## src/rtl/cpu_pkg.sv

```systemverilog
// Shared constants and types for the pipelined MIPS CPU slice.
package cpu_pkg;

    localparam int unsigned WORD_W = 32;

    localparam logic [WORD_W-1:0] RESET_PC_DEFAULT  = '0;
    localparam logic [WORD_W-1:0] NOP_INSTR_DEFAULT = '0;

    typedef enum logic {
        FETCH = 1'b0,
        HELD  = 1'b1
    } fetchState_t;

endpackage

```

## src/rtl/ifid_reg.sv

```systemverilog
// IF/ID pipeline register: load enable, synchronous clear to a bubble, async reset.
module ifid_reg
    import cpu_pkg::*;
#(
    parameter logic [31:0] NOP_INSTR = NOP_INSTR_DEFAULT
) (
    input  logic        clk,
    input  logic        reset,
    input  logic        en,
    input  logic        clr,
    input  logic [31:0] instrIn,
    input  logic [31:0] pcPlus4In,
    output logic [31:0] InstrD,
    output logic [31:0] PCPlus4D,
    output logic        ValidD
);

    always_ff @(posedge clk or posedge reset) begin
        if (reset) begin
            InstrD   <= NOP_INSTR;
            PCPlus4D <= '0;
            ValidD   <= 1'b0;
        end else if (clr) begin
            InstrD   <= NOP_INSTR;
            PCPlus4D <= '0;
            ValidD   <= 1'b0;
        end else if (en) begin
            InstrD   <= instrIn;
            PCPlus4D <= pcPlus4In;
            ValidD   <= 1'b1;
        end
    end

endmodule

```

## src/rtl/fetch_stage.sv

```systemverilog
// IF stage: PC, ready-qualified imem handshake, one-entry hold buffer, IF/ID register.
module fetch_stage
    import cpu_pkg::*;
#(
    parameter logic [31:0] RESET_PC  = RESET_PC_DEFAULT,
    parameter logic [31:0] NOP_INSTR = NOP_INSTR_DEFAULT
) (
    input  logic        clk,
    input  logic        reset,
    input  logic        StallF,
    input  logic        StallD,
    input  logic        PCSrcD,
    input  logic        JumpD,
    input  logic [31:0] PCBranchD,
    input  logic [31:0] PCJumpD,
    output logic        imem_req,
    output logic [31:0] imem_addr,
    input  logic [31:0] imem_rdata,
    input  logic        imem_ready,
    output logic [31:0] InstrD,
    output logic [31:0] PCPlus4D,
    output logic        ValidD,
    output logic [31:0] FetchMissCnt
);

    fetchState_t       state, stateNext;
    logic [WORD_W-1:0] pcF, pcNext, pcPlus4F;
    logic [WORD_W-1:0] bufInstr, bufPcPlus4;
    logic              bufLoad, ifidLoad, ifidClear, missInc;
    logic [WORD_W-1:0] ifidInstr, ifidPcPlus4;
    logic              adv, redirect;
    logic [WORD_W-1:0] target;

    assign adv       = !StallF && !StallD;
    assign redirect  = (PCSrcD || JumpD) && !StallD;
    assign target    = JumpD ? PCJumpD : PCBranchD;
    assign pcPlus4F  = pcF + 32'd4;
    assign imem_req  = (state == FETCH) && !reset;
    assign imem_addr = pcF;

    always_comb begin
        stateNext   = state;
        pcNext      = pcF;
        bufLoad     = 1'b0;
        ifidLoad    = 1'b0;
        ifidClear   = 1'b0;
        missInc     = 1'b0;
        ifidInstr   = imem_rdata;
        ifidPcPlus4 = pcPlus4F;
        if (redirect) begin
            // Wrong-path fetch is squashed; leaving HELD discards the buffer.
            pcNext    = target;
            stateNext = FETCH;
            ifidClear = 1'b1;
        end else begin
            unique case (state)
                FETCH: begin
                    if (imem_ready) begin
                        if (adv) begin
                            ifidLoad = 1'b1;
                            pcNext   = pcPlus4F;
                        end else begin
                            bufLoad   = 1'b1;
                            stateNext = HELD;
                        end
                    end else if (!StallD) begin
                        ifidClear = 1'b1;
                        missInc   = 1'b1;
                    end
                end
                HELD: begin
                    if (adv) begin
                        ifidLoad    = 1'b1;
                        ifidInstr   = bufInstr;
                        ifidPcPlus4 = bufPcPlus4;
                        pcNext      = pcPlus4F;
                        stateNext   = FETCH;
                    end
                end
                default: stateNext = FETCH;
            endcase
        end
    end

    always_ff @(posedge clk or posedge reset) begin
        if (reset) begin
            state        <= FETCH;
            pcF          <= RESET_PC;
            bufInstr     <= '0;
            bufPcPlus4   <= '0;
            FetchMissCnt <= '0;
        end else begin
            state <= stateNext;
            pcF   <= pcNext;
            if (bufLoad) begin
                bufInstr   <= imem_rdata;
                bufPcPlus4 <= pcPlus4F;
            end
            if (missInc)
                FetchMissCnt <= FetchMissCnt + 32'd1;
        end
    end

    ifid_reg #(
        .NOP_INSTR (NOP_INSTR)
    ) uIfid (
        .clk       (clk),
        .reset     (reset),
        .en        (ifidLoad),
        .clr       (ifidClear),
        .instrIn   (ifidInstr),
        .pcPlus4In (ifidPcPlus4),
        .InstrD    (InstrD),
        .PCPlus4D  (PCPlus4D),
        .ValidD    (ValidD)
    );

endmodule

```

## config.mk

```make
export PLATFORM = ihp-sg13g2
export DESIGN_NAME = fetch_stage
export DESIGN_NICKNAME = d
export VERILOG_FILES = /design/src/rtl/cpu_pkg.sv /design/src/rtl/ifid_reg.sv /design/src/rtl/fetch_stage.sv
export SDC_FILE = /design/constraint.sdc
export NUM_CORES = 1
export LEC_CHECK = 0
export ABC_CLOCK_PERIOD_IN_PS = 5400
export BUFFER_PORTS_ARGS = -buffer_cell sg13g2_buf_2
export CORE_AREA = 20 20 246 249
export CTS_CLUSTER_SIZE = 4
export DETAILED_ROUTE_END_ITERATION = 12
export DIE_AREA = 0 0 266 269
export HOLD_SLACK_MARGIN = 0.06
export PLACE_DENSITY = 0.6
export SYNTH_ARGS = -nofsm -noshare
export SYNTH_HDL_FRONTEND = slang
export SYNTH_SLANG_ARGS = --single-unit
```

## constraint.sdc

```tcl
create_clock -name clk -period 5.4 [get_ports clk]
set_input_delay 1.08 -clock clk [delete_from_list [all_inputs] [get_ports clk]]
set_output_delay 1.08 -clock clk [all_outputs]
set_load 0.1 [all_outputs]
```

Word-level counts from Yosys, hierarchy flattened
Index checks and enable logic that the tools add are counted.
- flip-flop bits (word level): 194
- bits in latches: 0
- bits in writable memories: 0
- bits in read-only memories: 0
- input port bits: 103
- word-level logic and storage cells: 52
- memories kept: 0
- add/subtract/negate cells: 2
- multipliers: 0
- divide/modulo/power cells: 0
- order comparisons: 0
- equality and inequality tests: 1
- shifts and indexed selects: 0
- mux-type cells: 32
- bitwise gates (word level): 1
- reduce and logical (&&, ||, !) cells: 8
- operators by type and width (cell ; count):
    32-bit two-way mux ; 14
    32-bit case mux with 2 select lines ; 1
    32-bit by 1-bit adder with 32-bit output (second input constant) ; 1
    32-bit by 3-bit adder with 32-bit output (second input constant) ; 1
    1-bit two-way mux ; 15
    1-bit case mux with 2 select lines ; 2
    1-bit logical AND ; 3
    1-bit zero test ; 3
    3-bit inequality test (second input constant) ; 1
    2-bit nonzero test ; 1
    1-bit logical OR ; 1
    1-bit inverter ; 1

Depth between registers and ports, before layout
Gate-level depths: netlist (run 1).
- depth in word-level cells: 8
- gate-level depth with buffers: 9
- depth with buffers taken out: 5

By module
From an unflattened synthesis (run 1), not the netlist that was laid out.
- cells, all modules: 982
- area, all modules: 18805.7 µm²
- by module, submodules not included (module ; times used ; cells an instance ; area each (µm²)):
    fetch_stage ; 1 ; 701 ; 13215.5
    ifid_reg ; 1 ; 281 ; 5590.2

Least setup slack after synthesis (run 1)
Ideal clock, no wire load.
- kind: input -> output
- start: input reset
- end: output imem_req
- arrival: 1680 ps
- slack: 2640 ps
- cell stages on the path: 1
- path buffers: 0
- path through: nor2_1
- cells in the longest elaborated chain, start to end: 2
- RTL lines (what ; RTL line ; text):
    start, declared ; fetch_stage.sv:9 ; input logic reset,
    1-bit zero test (no line) ; -- ;
    1-bit logical AND ; fetch_stage.sv:38 ; assign imem_req = (state == FETCH) && !reset;
    end, declared ; fetch_stage.sv:16 ; output logic imem_req,
Every way passes these cells.

Worst setup path after layout (run 1)
- start: input JumpD
- end: register FetchMissCnt[31]
- cells in the longest elaborated chain, start to end: 3
- RTL lines (what ; RTL line ; text):
    start, declared ; fetch_stage.sv:13 ; input logic JumpD,
    1-bit logical OR ; fetch_stage.sv:35 ; assign redirect = (PCSrcD || JumpD) && !StallD;
    1-bit logical AND ; fetch_stage.sv:35 ;
    1-bit two-way mux ; fetch_stage.sv:50 ; if (redirect) begin
    end signal, assigned ; fetch_stage.sv:100 ; FetchMissCnt <= FetchMissCnt + 32'd1;
    end, declared ; fetch_stage.sv:23 ; output logic [31:0] FetchMissCnt
Every way passes these cells.
A chain may end at the register's enable or synchronous reset.

==> qor.yml, run 1 <==
pin_count: 233
p_leak_nw: 1940
wl_metal3_mm: 20.0
ys_ff_latch: 194
yosys.cell_types.count: 36
grt_pass1_wl_mm: 60.6
rows: 59
first_iter_violations: 242
cts-resized-gates: 0
cp-start-kind: "primary input"
grt-ovfl-total: 0
syn_inst: 956
critical_path_required_ps: 5660
setup_viol_count_final: 0
grt_start_max_net_pins: 17
maxSlewViolCount: 0
period_needed_ps: 2590
crit_fanout: 8
syn_area_mm2: 0.0177
routed_wl_mm: 40.5
relSlewSlack: 0.823
synth_seq_area_share: 0.537
layout_commonest_cell: "buf_2"
tns_ps: 0
nFillCells: 3044
p_int_mw: 3.21
rr_worst_depth: 11
drv_cap: 0
hold_buffers: 0
design_area_mm2: 0.0213
antenna_found_initial: 0
startpoint: "JumpD"
final_nets: 1364
final_cells: 1261
first_global_vias: 8373
min_path_type: "register to register"
power_mw: 4.13
crit_end: "FetchMissCnt[31]"
ir_drop_mv: 2.17
n_antenna_cell: 0
h-tree-depth: 5
arrival_ps: 2850
port_buffers: 232
worstReg2RegStart: "state"
cts_root_buf: "buf_8"
syn_nets: 1059
ff2ff_setup_slack_ps: 3430
comb_power_share: 0.137
initial_core_util: 0.352
wl_metal4_um: 490
synth_area_per_cell_um2: 18.5
clock_path_buffers: 3
num_vias: 7817
track_usage: 0.0737
rsz0062_at_grt: "false"
final_layout_size_suffix_gt1_frac: 0.232
p_clk_frac: 0.321
cp-end-kind: "register"
yosysWarnings: 1
drv_fanout: 1
dp_hpwl_mm: 32.6
cts_tree: "built"
drc: 0
n_tap_cell: 0
die_w_um: 266
fp.dieH_um: 269
core_mm2: 0.0503
clock_latency_ps: 370
postCtsSetupBuffers: 0
clock-sinks: 194
wire_per_inst_um: 32.2
dieArea_mm2: 0.0716
swShare: 0.223
wl_metal2_mm: 20.1
syn_to_final_growth_pct: 20.4
dp_slack_ps: 2410
hold_viol: 0
postRouteAntennaNets: 0
firstDrtPassIters: 4
place_inst: 1210
fin_skew_ps: 5.87
numCtsBuffers: 49
cts.clk_slew.worst_paths_ps: 30
dpl_cell_area_mm2: 0.0198
r2r-end: "uIfid.InstrD[21]"
worst_slew_pin_slew_ps: 443
seqPwrFrac: 0.541
gp_congestion: 0.558
status: "finished, violations left"
p_per_area_mw_per_mm2: 194
viasPerCell: 6.20
setup_ws_ps: 2810
critPathKind: "primary input to register"
p_switching_mw: 0.921
most-common-layout-cells: "buf_2 (232), dfrbpq_1 (194), buf_1 (112)"
violations: "max-fanout violations"
fmax_mhz: 386
fin_crit_sh: 0.480
==> power groups by stage <==
stage                     Combinational, mW  Sequential, mW  Clock, mW
after CTS                             0.574            2.24       1.34
final                                 0.568            2.24       1.33
after global routing                  0.611            2.25       1.40
after floorplan                       0.243            2.45          0
after detailed placement              0.572            2.25          0
after global placement                0.568            2.25          0
==> worst min-delay path by stage <==
stage	start	end	cells after the start
final	FetchMissCnt[31]	FetchMissCnt[31]	1
after global routing	FetchMissCnt[20]	FetchMissCnt[20]	1
after CTS	FetchMissCnt[31]	FetchMissCnt[31]	1
after detailed placement	FetchMissCnt[31]	FetchMissCnt[31]	1
after global placement	FetchMissCnt[31]	FetchMissCnt[31]	1
after floorplan	bufPcPlus4[21]	bufPcPlus4[21]	2
==> worst max-delay path, stage by stage <==
cell	delay (ps)
buf_2	120
nor2_1	260
buf_1	200
nand4_1	350
nor4_2	320
buf_1	220
nand4_1	170
xnor2_1	110
==> per-stage QoR <==
step,utilization,hold WS (ps)
4_1_cts,0.424,282
6_report,0.424,276
3_3_place_gp,0.393,275
2_1_floorplan,-,279
3_5_place_dp,0.393,273
5_1_grt,0.424,295
==> sequential cells by signal (all words and copies together) (netlist names) <==
| signal | count |
|---|---|
| FetchMissCnt | 32 |
| bufInstr | 32 |
| bufPcPlus4 | 32 |
| imem_addr | 32 |
| state | 1 |
| uIfid.InstrD | 32 |
| uIfid.PCPlus4D | 32 |
| uIfid.ValidD | 1 |
==> logic make-up (layout without fill, tap and decap cells) <==
| group | after synthesis | count (layout) | share of synthesized area |
|---|---|---|---|
| compound gates | 188 | 188 | 0.106 |
| xor+xnor | 63 | 63 | 0.0517 |
| buf+inv | 138 | 443 | 0.0611 |
| flops | 194 | 194 | 0.537 |
| mux | 96 | 96 | 0.0984 |
| simple gates | 277 | 277 | 0.146 |
==> layout make-up <==
cell class                      instances  area, um2  share of cell area
Sequential cell                       194       9500               0.446
Multi-Input combinational cell        624       7110               0.334
Timing Repair Buffer                  344       2920               0.137
Clock buffer                           49       1500              0.0706
Inverter                               48        263              0.0123
Clock inverter                          2       10.9            0.000511
==> synthesized netlist by cell type (all sizes together) <==
cell type  count  area (um2)
xnor2         36         523
inv           48         263
a21o          10         127
a21oi         61         553
or4            2        29.0
xor2          27         392
buf           90         818
nand3b         6        76.2
mux2          96        1740
or3           14         178
nor2          60         439
dfrbpq       194        9500
nand4         24         261
or2            9        81.6
nand3         49         445
a22oi         62         673
nor2b          3        27.2
nor4           8         142
nand2         56         410
o21ai         52         472
a221oi         3        43.5
and4           8         116
nor3          14         149
and3           4        50.8
and2          14         127
nand2b         6        54.4
==> layer usage <==
metal | vias up | share of wire | track usage
Metal1 | 4087 | - | -
Metal2 | 3658 | 0.50 | 0.166
Metal3 | 72 | 0.49 | 0.132
Metal4 | 0 | 0.012 | 0
Metal5 | - | 0 | 0
Note: power is estimated with default switching activity, not from simulation.
==> run 2: changes to the inputs <==
Settings changed: ABC_CLOCK_PERIOD_IN_PS 5400 to 2300, PLACE_DENSITY 0.6 to 0.62.
Clock period 5.4 ns to 2.3 ns, I/O delays scaled along.
==> qor.yml, run 2 (synthesis gave the netlist of run 1 again) <==
track_usage: 0.0753
p_per_area_mw_per_mm2: 451
startpoint: "imem_addr[21]"
top_layer: "Metal4"
num_vias: 8001
ff2ff_setup_slack_ps: 620
first_global_vias: 8425
maxSlewViolCount: 0
ir_drop_mv: 8.88
cts.clk_slew.worst_paths_ps: 30
core_mm2: 0.0503
fmax_mhz: 595
clock_latency_ps: 370
place_inst: 1233
wire_per_inst_um: 32.3
final_layout_size_suffix_gt1_frac: 0.242
cts_root_buf: "buf_8"
arrival_ps: 1910
dp_slack_ps: 286
port_buffers: 232
tns_ps: 0
period_needed_ps: 1680
critPathBufInv: 0
rows: 59
hold_viol: 0
wl_metal4_um: 761
worstReg2RegStart: "imem_addr[21]"
whs_path_depth: 1
setup_viol_count_final: 0
min_path_type: "register to register"
n_antenna_cell: 0
pin_count: 233
firstDrtPassIters: 4
drv_fanout: 1
critPathKind: "register to register"
first_iter_violations: 343
relSlewSlack: 0.833
cp-end-kind: "register"
n_tap_cell: 0
hold_buffers: 0
wl_metal3_mm: 19.9
violations: "max-fanout violations"
cts_tree: "built"
status: "finished, violations left"
viasPerCell: 6.23
most-common-layout-cells: "buf_2 (245), dfrbpq_1 (194), buf_1 (118)"
fin_crit_sh: 0.730
initial_core_util: 0.352
postCtsSetupBuffers: 0
wl_metal2_mm: 20.9
final_nets: 1387
dieArea_mm2: 0.0716
crit_slowest_cell: "nand4_1"
p_leak_nw: 1920
die_w_um: 266
r2r-end: "uIfid.PCPlus4D[30]"
crit_path_max_incr_delay_ps: 410
crit_chain: "nand4_1 -> nor4_2 -> nand3_1 -> xor2_1 -> o21ai_1"
whs_endpoint: "FetchMissCnt[31]"
clock-sinks: 194
fp.dieH_um: 269
hold_start: "FetchMissCnt[31]"
syn_to_final_growth_pct: 21.8
antenna_found_initial: 0
grt-ovfl-total: 0
fin_skew_ps: 6.02
drc: 0
routed_wl_mm: 41.5
final_cells: 1284
cp-start-kind: "register"
dp_hpwl_mm: 33.3
setup_ws_ps: 620
grt_pass1_wl_mm: 61.6
rsz0062_at_grt: "false"
critPathTopFamily: "simple AND/OR/NAND/NOR gates"
layout_commonest_cell: "buf_2"
crit_fanout: 8
gp_congestion: 0.551
numCtsBuffers: 49
postRouteAntennaNets: 0
worst_slew_pin_slew_ps: 418
cts-resized-gates: 0
h-tree-depth: 5
critical_path_required_ps: 2530
drv_cap: 0
rr_worst_depth: 5
clock_path_buffers: 3
grt_start_max_net_pins: 17
-- run 2: changes by cell type in the layout (fill, tap and decap cells not counted), sizes merged --
cell	previous run	this run
buf	393	416
-- run 2: metal layers --
| metal | track usage | vias up |
|---|---|---|
| Metal5 | 0 | - |
| Metal4 | 0 | 0 |
| Metal3 | 0.130 | 124 |
| Metal2 | 0.175 | 3736 |
| Metal1 | - | 4141 |
-- run 2: worst reg2reg max path, stage delays in order (launching register included) --
cell and delay (ps):
dfrbpq_1 260, nand4_1 410, nor4_2 340, nand3_1 240
xor2_1 170, o21ai_1 120
-- run 2: area by class of cell --
| cell class | count | area [um2] |
|---|---|---|
| Fill cell | 3054 | 28800 |
| Sequential cell | 194 | 9500 |
| Multi-Input combinational cell | 624 | 7110 |
| Timing Repair Buffer | 367 | 3160 |
| Clock buffer | 49 | 1500 |
| Inverter | 48 | 269 |
| Clock inverter | 2 | 10.9 |
-- run 2: how the worst max path moves through the flow --
stage / to / cells past startpoint
final: uIfid.PCPlus4D[30] / 5
after global routing: uIfid.PCPlus4D[16] / 6
after CTS: uIfid.PCPlus4D[30] / 5
after detailed placement: FetchMissCnt[26] / 7
after global placement: FetchMissCnt[26] / 7
after floorplan: imem_addr[31] / 8
-- run 2: through the flow --
stage	area, um2	hold WS (ps)	power, mW	util
CTS	21600	241	9.77	0.428
global route	21600	249	10.0	0.428
detailed placement	20000	275	6.66	0.398
floorplan	17700	279	6.29	-
finish	21600	282	9.72	0.428
global placement	20000	275	6.64	0.398
-- run 2: power by group --
group          total [mW]  internal, mW  switching [mW]
clock                3.11          2.07            1.04
sequential           5.26          5.06           0.197
combinational        1.36         0.424           0.931
==> run 3: changes to the inputs <==
Settings changed: ABC_CLOCK_PERIOD_IN_PS 2300 to 1700, PLACE_DENSITY 0.62 to 0.6.
Clock period 2.3 ns to 1.7 ns, I/O delays scaled along.
==> qor.yml, run 3 (synthesis gave the netlist of run 1 again) <==
dpl_cell_area_mm2: 0.0206
p_per_area_mw_per_mm2: 597
p_leak_nw: 1900
nFillCells: 3049
status: "finished, violations left"
drv_cap: 0
clock_path_buffers: 3
final_nets: 1411
wire_per_inst_um: 31.5
hold_buffers: 0
clock-sinks: 194
seqPwrFrac: 0.537
ir_drop_mv: 12.0
wl_metal2_mm: 20.7
cts_tree: "built"
design_area_mm2: 0.0221
arrival_ps: 1760
postRouteAntennaNets: 0
p_int_mw: 10.3
min_path_type: "primary input to register"
critical_path_required_ps: 1940
tns_ps: 0
routed_wl_mm: 41.2
worst_slew_pin_slew_ps: 336
power_mw: 13.2
first_global_vias: 8480
first_iter_violations: 300
die_w_um: 266
wl_metal3_mm: 19.8
period_needed_ps: 1520
final_cells: 1308
drv_fanout: 1
place_inst: 1257
antenna_found_initial: 0
relSlewSlack: 0.866
swShare: 0.222
h-tree-depth: 5
maxSlewViolCount: 0
most-common-layout-cells: "buf_2 (256), dfrbpq_1 (191), buf_1 (105)"
hold_viol: 0
final_layout_size_suffix_gt1_frac: 0.268
postCtsSetupBuffers: 0
grt_pass1_wl_mm: 61.6
violations: "max-fanout violations"
syn_to_final_growth_pct: 24.9
gp_congestion: 0.545
initial_core_util: 0.352
fmax_mhz: 658
rr_worst_depth: 8
n_tap_cell: 0
core_mm2: 0.0503
layout_commonest_cell: "buf_2"
wl_metal4_um: 689
grt_start_max_net_pins: 17
port_buffers: 232
cts_root_buf: "buf_8"
cp-end-kind: "register"
fin_skew_ps: 5.91
fp.dieH_um: 269
setup_viol_count_final: 0
dp_hpwl_mm: 33.1
drc: 0
comb_power_share: 0.144
grt-ovfl-total: 0
hold_slack_ps: 168
fin_crit_sh: 0.894
p_switching_mw: 2.94
multiInputGateArea_mm2: 0.00711
whs_path_depth: 2
n_antenna_cell: 0
cp-start-kind: "register"
track_usage: 0.0752
cts-resized-gates: 0
clock_latency_ps: 370
pin_count: 233
regArea_mm2: 0.00951
crit_fanout: 8
critPathKind: "register to register"
firstDrtPassIters: 5
rsz0062_at_grt: "false"
cts.clk_slew.worst_paths_ps: 30
viasPerCell: 6.10
p_clk_frac: 0.319
rows: 59
num_vias: 7984
numCtsBuffers: 49
dieArea_mm2: 0.0716
run 3: final cells by class:
class,count,share of cell area
Sequential cell,194,0.430
Multi-Input combinational cell,624,0.322
Timing Repair Buffer,391,0.167
Clock buffer,49,0.0680
Inverter,48,0.0121
Clock inverter,2,0.000492
run 3: per-layer routing:
metal	vias up	part of all wire	track usage
Metal1	4192	-	-
Metal2	3676	0.50	0.173
Metal3	116	0.48	0.132
Metal4	0	0.017	0
Metal5	-	0	0
run 3: stage by stage:
stage / utilization / setup WS, ps
global placement: 0.409 / 59.6
global route: 0.439 / 12.5
finish: 0.439 / 180
CTS: 0.439 / 174
detailed placement: 0.409 / 59.4
floorplan: - / 8.85
run 3: power by group through the flow:
stage | Clock (mW) | Sequential (mW) | Combinational [mW]
CTS | 4.27 | 7.10 | 1.92
detailed placement | 0 | 7.15 | 1.92
global route | 4.47 | 7.14 | 2.04
global placement | 0 | 7.13 | 1.90
finish | 4.21 | 7.09 | 1.91
floorplan | 0 | 7.74 | 0.771
run 3: final timing paths:
kind | startpoint | to | slack, ps
min in group asynchronous | reset | bufPcPlus4[2] | 230
worst max register to register | imem_addr[5] | uIfid.PCPlus4D[30] | 180
worst min register to register | FetchMissCnt[31] | FetchMissCnt[31] | 280
worst min-delay path | imem_rdata[30] | bufInstr[30] | 170
worst max-delay path | imem_addr[5] | uIfid.PCPlus4D[30] | 180
max in group asynchronous | reset | FetchMissCnt[17] | 950
run 3: critical path, cell delays in order, from the launching register on:
cell      delay, ps
dfrbpq_1        240
nand4_1         130
buf_1           160
nor4_2          160
buf_2           170
buf_8           110
nand3_1         150
xor2_1          150
o21ai_1         110
